--- src/rtl/sr_cmd_conditioner.sv ---
// Purpose: synchronise, debounce and edge-detect raw set/clear lines, then arbitrate them into exclusive s/r pulses.
// Latency: raw line first sampled high at edge 1 -> s/r high after edge DEB_CYCLES+3, for exactly one cycle.
// Backpressure: none; rises seen while busy are discarded (dropped flag), simultaneous rises are refused (conflict flag).
module sr_cmd_conditioner #(
    parameter int DEB_CYCLES = 4,
    parameter int HOLDOFF    = 2
) (
    input  logic clk,
    input  logic rst_n,
    input  logic set_raw,
    input  logic clr_raw,
    output logic s,
    output logic r,
    output logic busy,
    output logic conflict,
    output logic dropped
);

    localparam int CW = (DEB_CYCLES > 0) ? $clog2(DEB_CYCLES + 1) : 1;
    localparam int HW = (HOLDOFF > 1) ? $clog2(HOLDOFF) : 1;
    localparam logic [CW-1:0] DEB_LAST  = CW'(DEB_CYCLES - 1);
    localparam logic [HW-1:0] HOLD_LOAD = (HOLDOFF > 0) ? HW'(HOLDOFF - 1) : '0;

    typedef enum logic [1:0] {IDLE, PULSE, HOLD} state_t;

    // Bit 0 is the set channel, bit 1 the clear channel.
    logic [1:0]    w_raw;
    logic [1:0]    r_sync1;
    logic [1:0]    r_sync2;
    logic [1:0]    r_deb;
    logic [1:0]    r_deb_d;
    logic [CW-1:0] r_cnt [2];
    logic [1:0]    w_rise;

    state_t        r_state;
    state_t        w_state_nxt;
    logic [HW-1:0] r_hold;
    logic [HW-1:0] w_hold_nxt;
    logic          r_s;
    logic          r_r;
    logic          r_conflict;
    logic          r_dropped;
    logic          w_s_nxt;
    logic          w_r_nxt;
    logic          w_conflict_nxt;
    logic          w_dropped_nxt;

    assign w_raw  = {clr_raw, set_raw};
    assign w_rise = r_deb & ~r_deb_d;

    always_ff @(posedge clk or negedge rst_n) begin
        if (!rst_n) begin
            r_sync1 <= '0;
            r_sync2 <= '0;
            r_deb   <= '0;
            r_deb_d <= '0;
            for (int i = 0; i < 2; i++) begin
                r_cnt[i] <= '0;
            end
        end else begin
            r_sync1 <= w_raw;
            r_sync2 <= r_sync1;
            r_deb_d <= r_deb;
            // A single agreeing sample restarts the count, so bounces shorter than DEB_CYCLES never flip the level.
            for (int i = 0; i < 2; i++) begin
                if (r_sync2[i] == r_deb[i]) begin
                    r_cnt[i] <= '0;
                end else if (r_cnt[i] == DEB_LAST) begin
                    r_deb[i] <= r_sync2[i];
                    r_cnt[i] <= '0;
                end else begin
                    r_cnt[i] <= r_cnt[i] + CW'(1);
                end
            end
        end
    end

    always_comb begin
        w_state_nxt    = r_state;
        w_hold_nxt     = r_hold;
        w_s_nxt        = 1'b0;
        w_r_nxt        = 1'b0;
        w_conflict_nxt = 1'b0;
        w_dropped_nxt  = 1'b0;
        case (r_state)
            IDLE: begin
                case (w_rise)
                    2'b01: begin
                        w_state_nxt = PULSE;
                        w_s_nxt     = 1'b1;
                    end
                    2'b10: begin
                        w_state_nxt = PULSE;
                        w_r_nxt     = 1'b1;
                    end
                    2'b11: begin
                        w_conflict_nxt = 1'b1;
                        w_state_nxt    = (HOLDOFF == 0) ? IDLE : HOLD;
                        w_hold_nxt     = HOLD_LOAD;
                    end
                    default: ;
                endcase
            end
            PULSE: begin
                w_dropped_nxt = |w_rise;
                w_state_nxt   = (HOLDOFF == 0) ? IDLE : HOLD;
                w_hold_nxt    = HOLD_LOAD;
            end
            HOLD: begin
                // The HOLD->IDLE edge still rejects, so a new request needs a full idle cycle.
                w_dropped_nxt = |w_rise;
                if (r_hold == '0) begin
                    w_state_nxt = IDLE;
                end else begin
                    w_hold_nxt = r_hold - HW'(1);
                end
            end
            default: begin
                w_state_nxt = IDLE;
            end
        endcase
    end

    always_ff @(posedge clk or negedge rst_n) begin
        if (!rst_n) begin
            r_state    <= IDLE;
            r_hold     <= '0;
            r_s        <= 1'b0;
            r_r        <= 1'b0;
            r_conflict <= 1'b0;
            r_dropped  <= 1'b0;
        end else begin
            r_state    <= w_state_nxt;
            r_hold     <= w_hold_nxt;
            r_s        <= w_s_nxt;
            r_r        <= w_r_nxt;
            r_conflict <= w_conflict_nxt;
            r_dropped  <= w_dropped_nxt;
        end
    end

    assign s        = r_s;
    assign r        = r_r;
    assign conflict = r_conflict;
    assign dropped  = r_dropped;
    assign busy     = (r_state != IDLE);

endmodule
--- config.mk ---
export PLATFORM = asap7
export DESIGN_NAME = sr_cmd_conditioner
export DESIGN_NICKNAME = d
export VERILOG_FILES = /design/src/rtl/sr_cmd_conditioner.sv
export SDC_FILE = /design/constraint.sdc
export NUM_CORES = 1
export LEC_CHECK = 0
export BUFFER_PORTS_ARGS = -buffer_cell BUFx2_ASAP7_75t_R
export CAP_MARGIN = 30
export CORE_MARGIN = 3
export CORE_UTILIZATION = 50
export CORNER = BC
export CTS_CLUSTER_DIAMETER = 8
export DETAILED_ROUTE_END_ITERATION = 8
export PLACE_DENSITY = 0.72
export SKIP_LAST_GASP = 1
export SYNTH_ARGS = -nofsm -noshare
export SYNTH_HDL_FRONTEND = slang
export SYNTH_SLANG_ARGS = --single-unit
--- constraint.sdc ---
# times in ps, capacitances in fF
create_clock -name clk -period 320 [get_ports clk]
set_input_delay 48 -clock clk [delete_from_list [all_inputs] [get_ports clk]]
set_output_delay 48 -clock clk [all_outputs]
set_load 5 [all_outputs]
==> impl_metrics.csv, run 1 <==
group,metric,value,unit
status,status,"finished clean",
final_layout,fill_cells,119,
die,num_rows,17,
pwr,powerDensity,22540,nW/um^2
final_layout,stdcell_count,136,
clock_network,cts_buffer_depth,2,
drt,viasPerCell,4.912,
final_layout,register_area,7.961,sq um
final_layout,area_growth,20.66,%
worst_setup_path,critPathMaxFanout,9,
yosys,yosysWarnings,1,
yosys,synthFlopType,"DFFASRHQNx1",
global_route,grt.total_usage,1.713,%
placement,dp.cells,132,
clock_network,clk_pin_slew,25,ps
pwr,share_seq_of_total_power,48.7,%
timing,hold_viol,0,
worst_setup_path,r2r_start,"r_deb[0]$_DFFE_PN0P_",
worst_setup_path,crit_end,"busy",
worst_setup_path,r2r-end,"r_hold$_DFFE_PN0P_",
clock_network,cts-hold-fix-buffers,0,
die,die_w,10.98,um
worst_setup_path,arrival,143,ps
yosys,synthDistinctLibCells,18,
yosys,synthArstFlopShare,100.0,%
worst_setup_path,rr_worst_depth,3,
worst_setup_path,cp-startpoint,"r_state[0]$_DFFE_PN0P_",
yosys,synth.cells.most_frequent,"21 x DFFASRHQNx1, 12 x INVx1, 6 x AND3x1",
clock_network,cts_tree,"done",
global_route,grt_pass1_vias,627,
final_layout,multi_input_area,3.558,sq um
timing,fin_tns_setup,0,ps
placement,hpwl,129,um
drt,vias,668,
yosys,synth-seq-cells,21,
yosys,ys_top_cells_by_area,"DFFASRHQNx1 64%, XOR2x2 5.2%, OA211x2 4.7%",
die,fp.dieH,10.98,um
placement,numPortBuffers,8,
pwr,comb_power_share,38.1,%
die,pin_count,9,
timing,final.period_utilization,59.79,%
die,die_area,120.6,sq um
worst_setup_path,cp-end-kind,"output pin",
drt,routedWlPerCell,1.221,um
global_route,grt_overflow,0,
clock_network,h-tree-depth,1,
clock_network,numCtsBuffers,3,
pwr,clkPwrFrac,13.3,%
pwr,p_leak,6.009,nW
timing,setup_viol,0,
timing,rsz0062_at_grt,"false",
yosys,ys_seq_area_share,64.08,%
hold_path,hold_class,"input port to flip-flop",
die,core,22.56,sq um
pwr,p_int,0.2153,mW
clock_network,cts_sinks,21,
yosys,synth_top_cell_by_area,"DFFASRHQNx1",
clock_network,ctsResizeCount,0,
timing,skew,2.656,ps
yosys,synth_top_area_share,64.08,%
global_route,grt_max_degree,22,
yosys,syn_area,12.42,sq um
drt,post-route-drc-count,0,
final_layout,antenna_cells,0,
worst_setup_path,reg2reg_slack,187,ps
pwr,p_sw,0.1226,mW
drt,dr.pass1.iters,3,
timing,fin_crit,191.3,ps
clock_network,cts_root_buf,"BUFx2",
yosys,syn_area_per_cell,0.1725,sq um
worst_setup_path,path_class,"flip-flop to output pin",
run,drv_cap,0,
die,start_util,55.07,%
clock_network,clock_latency,34,ps
pwr,worst_ir_drop_vdd,6.727,mV
drt,postRouteAntennaNets,0,
yosys,synth.most_common_cell,"DFFASRHQNx1",
timing,worst_pin_slew,63.99,ps
timing,drv_slew,0,
clock_network,postCtsSetupBuffers,0,
pwr,swShare,36.28,%
worst_setup_path,crit_required,272,ps
drt,drtIter0Drc,27,
drt,wl,166,um
placement,place_congestion,0.4897,
worst_setup_path,critical_path.startpoint_type,"flip-flop",
timing,max_freq,5227,MHz
final_layout,nNetsFinal,107,
final_layout,final_layout_size_suffix_gt1_share,29.41,%
global_route,grt_pass1_wl,274,um
yosys,synthCells,72,
timing,maxSlewHeadroom,80.00,%
## cells by family (layout without fill, tap and decap cells)
kind of cell / Yosys count / after routing / synth area share [%]
flops: 21 / 21 / 64.08
other cells: 1 / 21 / 0.3521
xor+xnor: 4 / 4 / 5.164
simple gates: 18 / 18 / 12.79
buf+inv: 16 / 26 / 6.925
compound gates: 12 / 12 / 10.68
## layout make-up
type                       count  area share [%]
sequential                    21           53.11
clock buffer                   4           1.946
inverter                      14           4.572
timing repair buffer           8           3.891
multi-input combinational     34           23.74
tie                           21           6.128
tap                           34           6.615
## worst min-delay path by stage
| stage | to | slack (ps) | cells after the start | start |
|---|---|---|---|---|
| 4_1_cts | r_sync1[0]$_DFF_PN0_ | 10 | 1 | set_raw |
| 3_5_place_dp | r_sync2[0]$_DFF_PN0_ | 32 | 1 | r_sync1[0]$_DFF_PN0_ |
| 5_1_grt | r_sync1[1]$_DFF_PN0_ | 9 | 1 | clr_raw |
| 6_report | r_sync1[0]$_DFF_PN0_ | 10 | 1 | set_raw |
| 3_3_place_gp | r_sync2[0]$_DFF_PN0_ | 31 | 1 | r_sync1[0]$_DFF_PN0_ |
| 2_1_floorplan | r_sync2[0]$_DFF_PN0_ | 31 | 1 | r_sync1[0]$_DFF_PN0_ |
## power groups by stage
| stage | registers (mW) | clock network [mW] | logic [mW] |
|---|---|---|---|
| 2_1_floorplan | 0.156 | 0 | 0.122 |
| 3_3_place_gp | 0.166 | 0 | 0.129 |
| 3_5_place_dp | 0.167 | 0 | 0.130 |
| 4_1_cts | 0.164 | 0.0464 | 0.130 |
| 5_1_grt | 0.166 | 0.0485 | 0.135 |
| 6_report | 0.164 | 0.0449 | 0.129 |
## critical path, cell delays in order (launching register included)
cell	delay [ps]
DFFASRHQNx1	64
NAND2x1	21
BUFx2	23
## through the flow
| stage | utilization, % | cell area, sq um | total power [mW] | hold WS, ps | setup slack [ps] |
|---|---|---|---|---|---|
| 2_1_floorplan | - | 13.30 | 0.2785 | 30.83 | 193.1 |
| 6_report | 66.45 | 14.99 | 0.3378 | 10.30 | 128.7 |
| 3_3_place_gp | 65.16 | 14.70 | 0.2947 | 31.04 | 170.6 |
| 3_5_place_dp | 65.16 | 14.70 | 0.2970 | 31.85 | 169.2 |
| 4_1_cts | 66.45 | 14.99 | 0.3409 | 9.613 | 128.6 |
| 5_1_grt | 66.45 | 14.99 | 0.3494 | 8.924 | 122.8 |
## routing by layer
layer	vias up	track usage, %	routed length [um]
M5	0	0.4941	2
M2	382	3.824	70
M4	3	1.143	15
M3	20	2.961	78
M7	-	0	0
M1	263	-	-
M6	0	0	0
## state kept, by name, summed over array words and instances (netlist names)
| name | flops |
|---|---|
| conflict | 1 |
| dropped | 1 |
| r | 1 |
| r_cnt | 6 |
| r_deb | 2 |
| r_deb_d | 2 |
| r_hold | 1 |
| r_state | 2 |
| r_sync1 | 2 |
| r_sync2 | 2 |
| s | 1 |
## cell usage in the layout (no fill, tap or decap)
master / count
AND2x2: 4
NAND2x1: 4
AOI21x1: 2
BUFx2: 12
AO21x1: 2
OA211x2: 5
INVx3: 1
NOR2x1: 2
OA21x2: 2
AND3x1: 6
TIEHIx1: 21
INVx4: 1
INVx1: 12
AND4x1: 1
DFFASRHQNx1: 21
AO22x1: 1
XOR2x2: 4
OR2x2: 1
Power figures use the tool's default switching activity.
==> run 2, diff against run 1 <==
--- a/config.mk
+++ b/config.mk
@@ -12,7 +12,7 @@
 export CORNER = BC
 export CTS_CLUSTER_DIAMETER = 8
 export DETAILED_ROUTE_END_ITERATION = 8
-export PLACE_DENSITY = 0.72
+export PLACE_DENSITY = 0.74
 export SKIP_LAST_GASP = 1
 export SYNTH_ARGS = -nofsm -noshare
 export SYNTH_HDL_FRONTEND = slang
==> constraint.sdc (replaced) <==
# times in ps, capacitances in fF
create_clock -name clk -period 160 [get_ports clk]
set_input_delay 24 -clock clk [delete_from_list [all_inputs] [get_ports clk]]
set_output_delay 24 -clock clk [all_outputs]
set_load 5 [all_outputs]
==> run 2 against run 1 <==
- clock power is 100% higher
- clock skew is 0.27 ps lower
- count of clock-buffer cells in the layout stayed put
- via count is 6.3% higher
- cell area is 3.6% higher
- first-iteration DRC count is 52% lower
- sequential power is 93% higher
- wire length is 2.4% higher
- combinational power is 120% higher
- critical path type unchanged
- critical endpoint unchanged
==> impl_metrics.csv, run 2 (same netlist as run 1, synthesis figures left out) <==
group,metric,value,unit
status,status,"finished clean",
hold_path,hold_class,"input port to async pin",
clock_network,cts_sinks,21,
timing,layout_setup_ws,11.75,ps
drt,postRouteAntennaNets,0,
worst_setup_path,arrival,124,ps
drt,dr.pass1.iters,2,
final_layout,final_cell_mix,"21 x DFFASRHQNx1, 21 x TIEHIx1, 17 x BUFx2",
pwr,total_power,0.6889,mW
final_layout,area_growth,25.00,%
pwr,powerDensity,44370,nW/um^2
placement,place_congestion,0.4722,
final_layout,nNetsFinal,114,
placement,numPortBuffers,8,
final_layout,multi_input_area,3.558,sq um
placement,pre_cts_slack,31.72,ps
drt,routedWlPerCell,1.189,um
drt,post-route-drc-count,0,
worst_setup_path,crit_required,136,ps
placement,dp.cells,132,
final_layout,largest_reg_flops,6,
drt,vias,710,
final_layout,stdcell_count,143,
worst_setup_path,cp_cell_sequence,"NAND2x1, BUFx2",
timing,fin_crit,148.3,ps
final_layout,max_flop_register,"r_cnt",
clock_network,clock_latency,34,ps
timing,fin_tns_setup,0,ps
worst_setup_path,critical_path.max_stage_delay,49,ps
run,drv_cap,0,
die,start_util,55.07,%
timing,rsz0062_at_grt,"false",
die,pin_count,9,
timing,hold_viol,0,
final_layout,postLayoutCoreUtil,68.84,%
final_layout,antenna_cells,0,
global_route,grt_pass1_vias,699,
worst_setup_path,critPathSlowestCell,"DFFASRHQNx1",
placement,hpwl,133,um
pwr,p_leak,6.415,nW
worst_setup_path,cp-end-kind,"output pin",
clock_network,cts_root_buf,"BUFx2",
timing,max_freq,6745,MHz
worst_setup_path,critPathMaxFanout,3,
final_layout,final_layout_size_suffix_gt1_share,33.94,%
drt,wl,170,um
worst_setup_path,critical_path.startpoint_type,"flip-flop",
clock_network,cts_buffer_depth,2,
die,die_area,120.6,sq um
global_route,grt_max_degree,22,
final_layout,fill_cells,123,
die,fp.dieH,10.98,um
die,core,22.56,sq um
drt,drtIter0Drc,13,
clock_network,h-tree-depth,1,
pwr,worst_ir_drop_vdd,10.71,mV
timing,maxSlewHeadroom,79.51,%
die,num_rows,17,
timing,skew,2.387,ps
clock_network,ctsResizeCount,0,
timing,setup_viol,0,
worst_setup_path,path_class,"flip-flop to output pin",
worst_setup_path,worst-path-buf-inv,1,
timing,worst_pin_slew,65.58,ps
die,die_w,10.98,um
timing,final.period_utilization,92.66,%
final_layout,register_area,7.961,sq um
global_route,grt_overflow,0,
worst_setup_path,crit_family,"flip-flops",
global_route,grt_pass1_wl,293,um
clock_network,clk_pin_slew,25,ps
timing,drv_slew,0,
global_route,grt.total_usage,1.848,%
drt,viasPerCell,4.965,
clock_network,numCtsBuffers,3,
clock_network,cts_tree,"done",
[run 2: per-layer routing]
metal	vias to the layer above	routed length, um	GRT usage (%)
M1	277	-	-
M5	0	7	0.9552
M6	0	0	0
M7	-	0	0
M2	398	62	3.311
M3	29	81	3.676
M4	6	18	1.111
[run 2: repair_timing]
action,in CTS,in global routing
hold buffers,5,0
setup buffers,2,0
setup endpoints to repair,1,0
hold endpoints to repair,23,0
[run 2: worst paths after layout]
kind / startpoint / endpoint / slack (ps) / cells past startpoint
setup / recovery: r_state[1]$_DFFE_PN0P_ / busy / 12 / 2
hold / removal: rst_n / r_cnt[5]$_DFF_PN0_ / 4 / 2
setup reg to reg: r_deb[0]$_DFFE_PN0P_ / conflict$_DFF_PN0_ / 29 / 3
hold reg to reg: r_sync1[0]$_DFF_PN0_ / r_sync2[0]$_DFF_PN0_ / 32 / 1
max in group asynchronous: rst_n / r_sync1[0]$_DFF_PN0_ / 139 / 2
min in group clk: set_raw / r_sync1[0]$_DFF_PN0_ / 10 / 3
[run 2: metrics by stage]
stage,cell area (sq um),hold slack [ps]
2_1_floorplan,13.30,7.097
3_3_place_gp,14.70,25.20
3_5_place_dp,14.70,25.29
4_1_cts,15.53,6.561
5_1_grt,15.53,5.141
6_report,15.53,4.041
[run 2: cell type report]
cell class                      instances  share of cell area, %
Sequential cell                        21                  51.27
Timing Repair Buffer                   15                  7.230
Clock buffer                            4                  1.878
Inverter                               14                  4.413
Multi-Input combinational cell         34                  22.91
Tie cell                               21                  5.915
Tap cell                               34                  6.385
[run 2: report_power, final]
group	switching, mW	internal [mW]	total (mW)
clock network	0.0571	0.0335	0.0906
logic	0.129	0.152	0.282
registers	0.0611	0.255	0.317
==> run 3, diff against run 2 <==
--- a/config.mk
+++ b/config.mk
@@ -7,12 +7,14 @@
 export LEC_CHECK = 0
 export BUFFER_PORTS_ARGS = -buffer_cell BUFx2_ASAP7_75t_R
 export CAP_MARGIN = 30
+export CELL_PAD_IN_SITES_DETAIL_PLACEMENT = 2
+export CELL_PAD_IN_SITES_GLOBAL_PLACEMENT = 2
 export CORE_MARGIN = 3
-export CORE_UTILIZATION = 50
+export CORE_UTILIZATION = 36
 export CORNER = BC
 export CTS_CLUSTER_DIAMETER = 8
 export DETAILED_ROUTE_END_ITERATION = 8
-export PLACE_DENSITY = 0.74
+export PLACE_DENSITY = 0.75
 export SKIP_LAST_GASP = 1
 export SYNTH_ARGS = -nofsm -noshare
 export SYNTH_HDL_FRONTEND = slang
==> run 3 against run 2 <==
- power rose by 0.35%
- critical path depth stayed put
- fmax rose by 1.2%
- cell count increased by 4.2%
- die area is 17% higher
- clock power is essentially flat
- register-to-register slack barely moved
- flip-flop and latch count is the same
- worst setup slack improved by 1.8 ps
- combinational power is essentially flat
- largest power group unchanged
- highest routed layer unchanged
- worst hold slack better by 3.9 ps
- cell area rose by 1.1%
==> impl_metrics.csv, run 3 (same netlist as run 1, synthesis figures left out) <==
group,metric,value,unit
global_route,grt.total_usage,1.903,%
worst_setup_path,r2r-end,"conflict$_DFF_PN0_",
worst_setup_path,critical_path.startpoint_type,"flip-flop",
clock_network,ctsResizeCount,0,
drt,drtIter0Drc,17,
worst_setup_path,rr_worst_depth,3,
timing,maxSlewHeadroom,79.86,%
worst_setup_path,arrival,122,ps
final_layout,antenna_cells,0,
final_layout,fill_cells,210,
drt,wl,198,um
pwr,worst_ir_drop_vdd,18.57,mV
drt,postRouteAntennaNets,0,
timing,skew,2.258,ps
die,core,31.49,sq um
worst_setup_path,cp-startpoint,"r_state[1]$_DFFE_PN0P_",
hold_path,hold_class,"input port to async pin",
drt,viasPerCell,4.671,
placement,place_congestion,0.4585,
final_layout,max_flop_register,"r_cnt",
final_layout,final_cell_mix,"21 x DFFASRHQNx1, 21 x TIEHIx1, 17 x BUFx2",
timing,fin_tns_setup,0,ps
clock_network,cts_tree,"done",
clock_network,clk_pin_slew,25,ps
pwr,powerDensity,44030,nW/um^2
worst_setup_path,reg2reg_slack,30,ps
global_route,grt_pass1_wl,337,um
drt,routedWlPerCell,1.329,um
clock_network,cts_buffer_depth,2,
final_layout,largest_reg_flops,6,
global_route,grt_pass1_vias,720,
worst_setup_path,cp-end-kind,"output pin",
worst_setup_path,critPathMaxFanout,3,
final_layout,final_layout_size_suffix_gt1_share,33.94,%
worst_setup_path,crit_end,"busy",
pwr,p_leak,6.415,nW
placement,numPortBuffers,8,
drt,wl_m4,16,um
timing,rsz0062_at_grt,"false",
die,start_util,39.44,%
timing,fin_crit,146.5,ps
run,drv_cap,0,
die,die_area,141.0,sq um
die,die_w,11.87,um
drt,m3_length,92,um
placement,hpwl,148.2,um
clock_network,h-tree-depth,1,
timing,max_freq,6828,MHz
timing,worst_pin_slew,64.46,ps
clock_network,numCtsBuffers,3,
timing,hold_viol,0,
final_layout,postLayoutCoreUtil,49.86,%
pwr,total_power,0.6913,mW
timing,setup_viol,0,
worst_setup_path,r2r_start,"r_deb[1]$_DFFE_PN0P_",
die,fp.dieH,11.87,um
final_layout,nNetsFinal,114,
worst_setup_path,crit_required,136,ps
status,status,"finished clean",
drt,dr.pass1.iters,2,
timing,drv_slew,0,
drt,vias,696,
drt,post-route-drc-count,0,
die,num_rows,20,
clock_network,cts_sinks,21,
worst_setup_path,path_class,"flip-flop to output pin",
clock_network,clock_latency,34,ps
die,pin_count,9,
drt,wl_m2,84,um
global_route,grt_max_degree,22,
timing,final.period_utilization,91.54,%
global_route,grt_overflow,0,
clock_network,cts_root_buf,"BUFx2",
final_layout,area_growth,26.41,%
-- run 3: stage by stage --
| step | setup WS, ps | cells | cell area [sq um] | hold WS [ps] |
|---|---|---|---|---|
| 2_1_floorplan | 37.39 | 92 | 13.30 | 7.097 |
| 3_3_place_gp | 31.52 | 138 | 14.87 | 25.20 |
| 3_5_place_dp | 30.01 | 138 | 14.87 | 25.19 |
| 4_1_cts | 11.39 | 149 | 15.70 | 6.870 |
| 5_1_grt | 6.136 | 149 | 15.70 | 7.410 |
| 6_report | 13.54 | 149 | 15.70 | 7.989 |
-- run 3: power by group --
group          total (mW)  internal, mW  leakage, nW  switching (mW)
Clock              0.0908        0.0335        0.174          0.0573
Combinational       0.283         0.152         3.88           0.131
Sequential          0.317         0.255         2.36          0.0617
Total               0.691         0.441         6.41           0.250
-- run 3: what timing repair did --
action	CTS	global route
setup endpoints to repair	1	0
hold buffers	5	0
hold endpoints to repair	23	0
setup buffers	2	0
-- run 3: how the worst min path moves through the flow --
| stage | to | slack, ps | depth (start not counted) |
|---|---|---|---|
| after floorplan | conflict$_DFF_PN0_ | 7 | 0 |
| after global placement | r_sync1[0]$_DFF_PN0_ | 25 | 1 |
| after detailed placement | r_sync1[0]$_DFF_PN0_ | 25 | 1 |
| after CTS | dropped$_DFF_PN0_ | 7 | 2 |
| after global routing | r_state[0]$_DFFE_PN0P_ | 7 | 2 |
| final | r_state[0]$_DFFE_PN0P_ | 8 | 2 |
-- run 3: cell type report --
cell class	instances	area (sq um)	share of cell area, %
Clock buffer	4	0.2916	1.857
Sequential cell	21	7.961	50.70
Timing Repair Buffer	15	1.123	7.149
Tap cell	40	1.166	7.428
Inverter	14	0.6853	4.364
Multi-Input combinational cell	34	3.558	22.66
Tie cell	21	0.9185	5.850
-- run 3: worst max-delay path: stages (launching register included) --
cell and delay (ps):
DFFASRHQNx1 48, NAND2x1 17, BUFx2 22
-- run 3: layer usage --
| metal | GRT usage, % | vias to the layer above | share of wire [%] |
|---|---|---|---|
| M5 | 0.6151 | 0 | 2.0 |
| M3 | 3.536 | 20 | 46 |
| M6 | 0 | 0 | 0 |
| M4 | 1.068 | 6 | 8.1 |
| M1 | - | 277 | - |
| M2 | 4.092 | 393 | 42 |
| M7 | 0 | - | 0 |
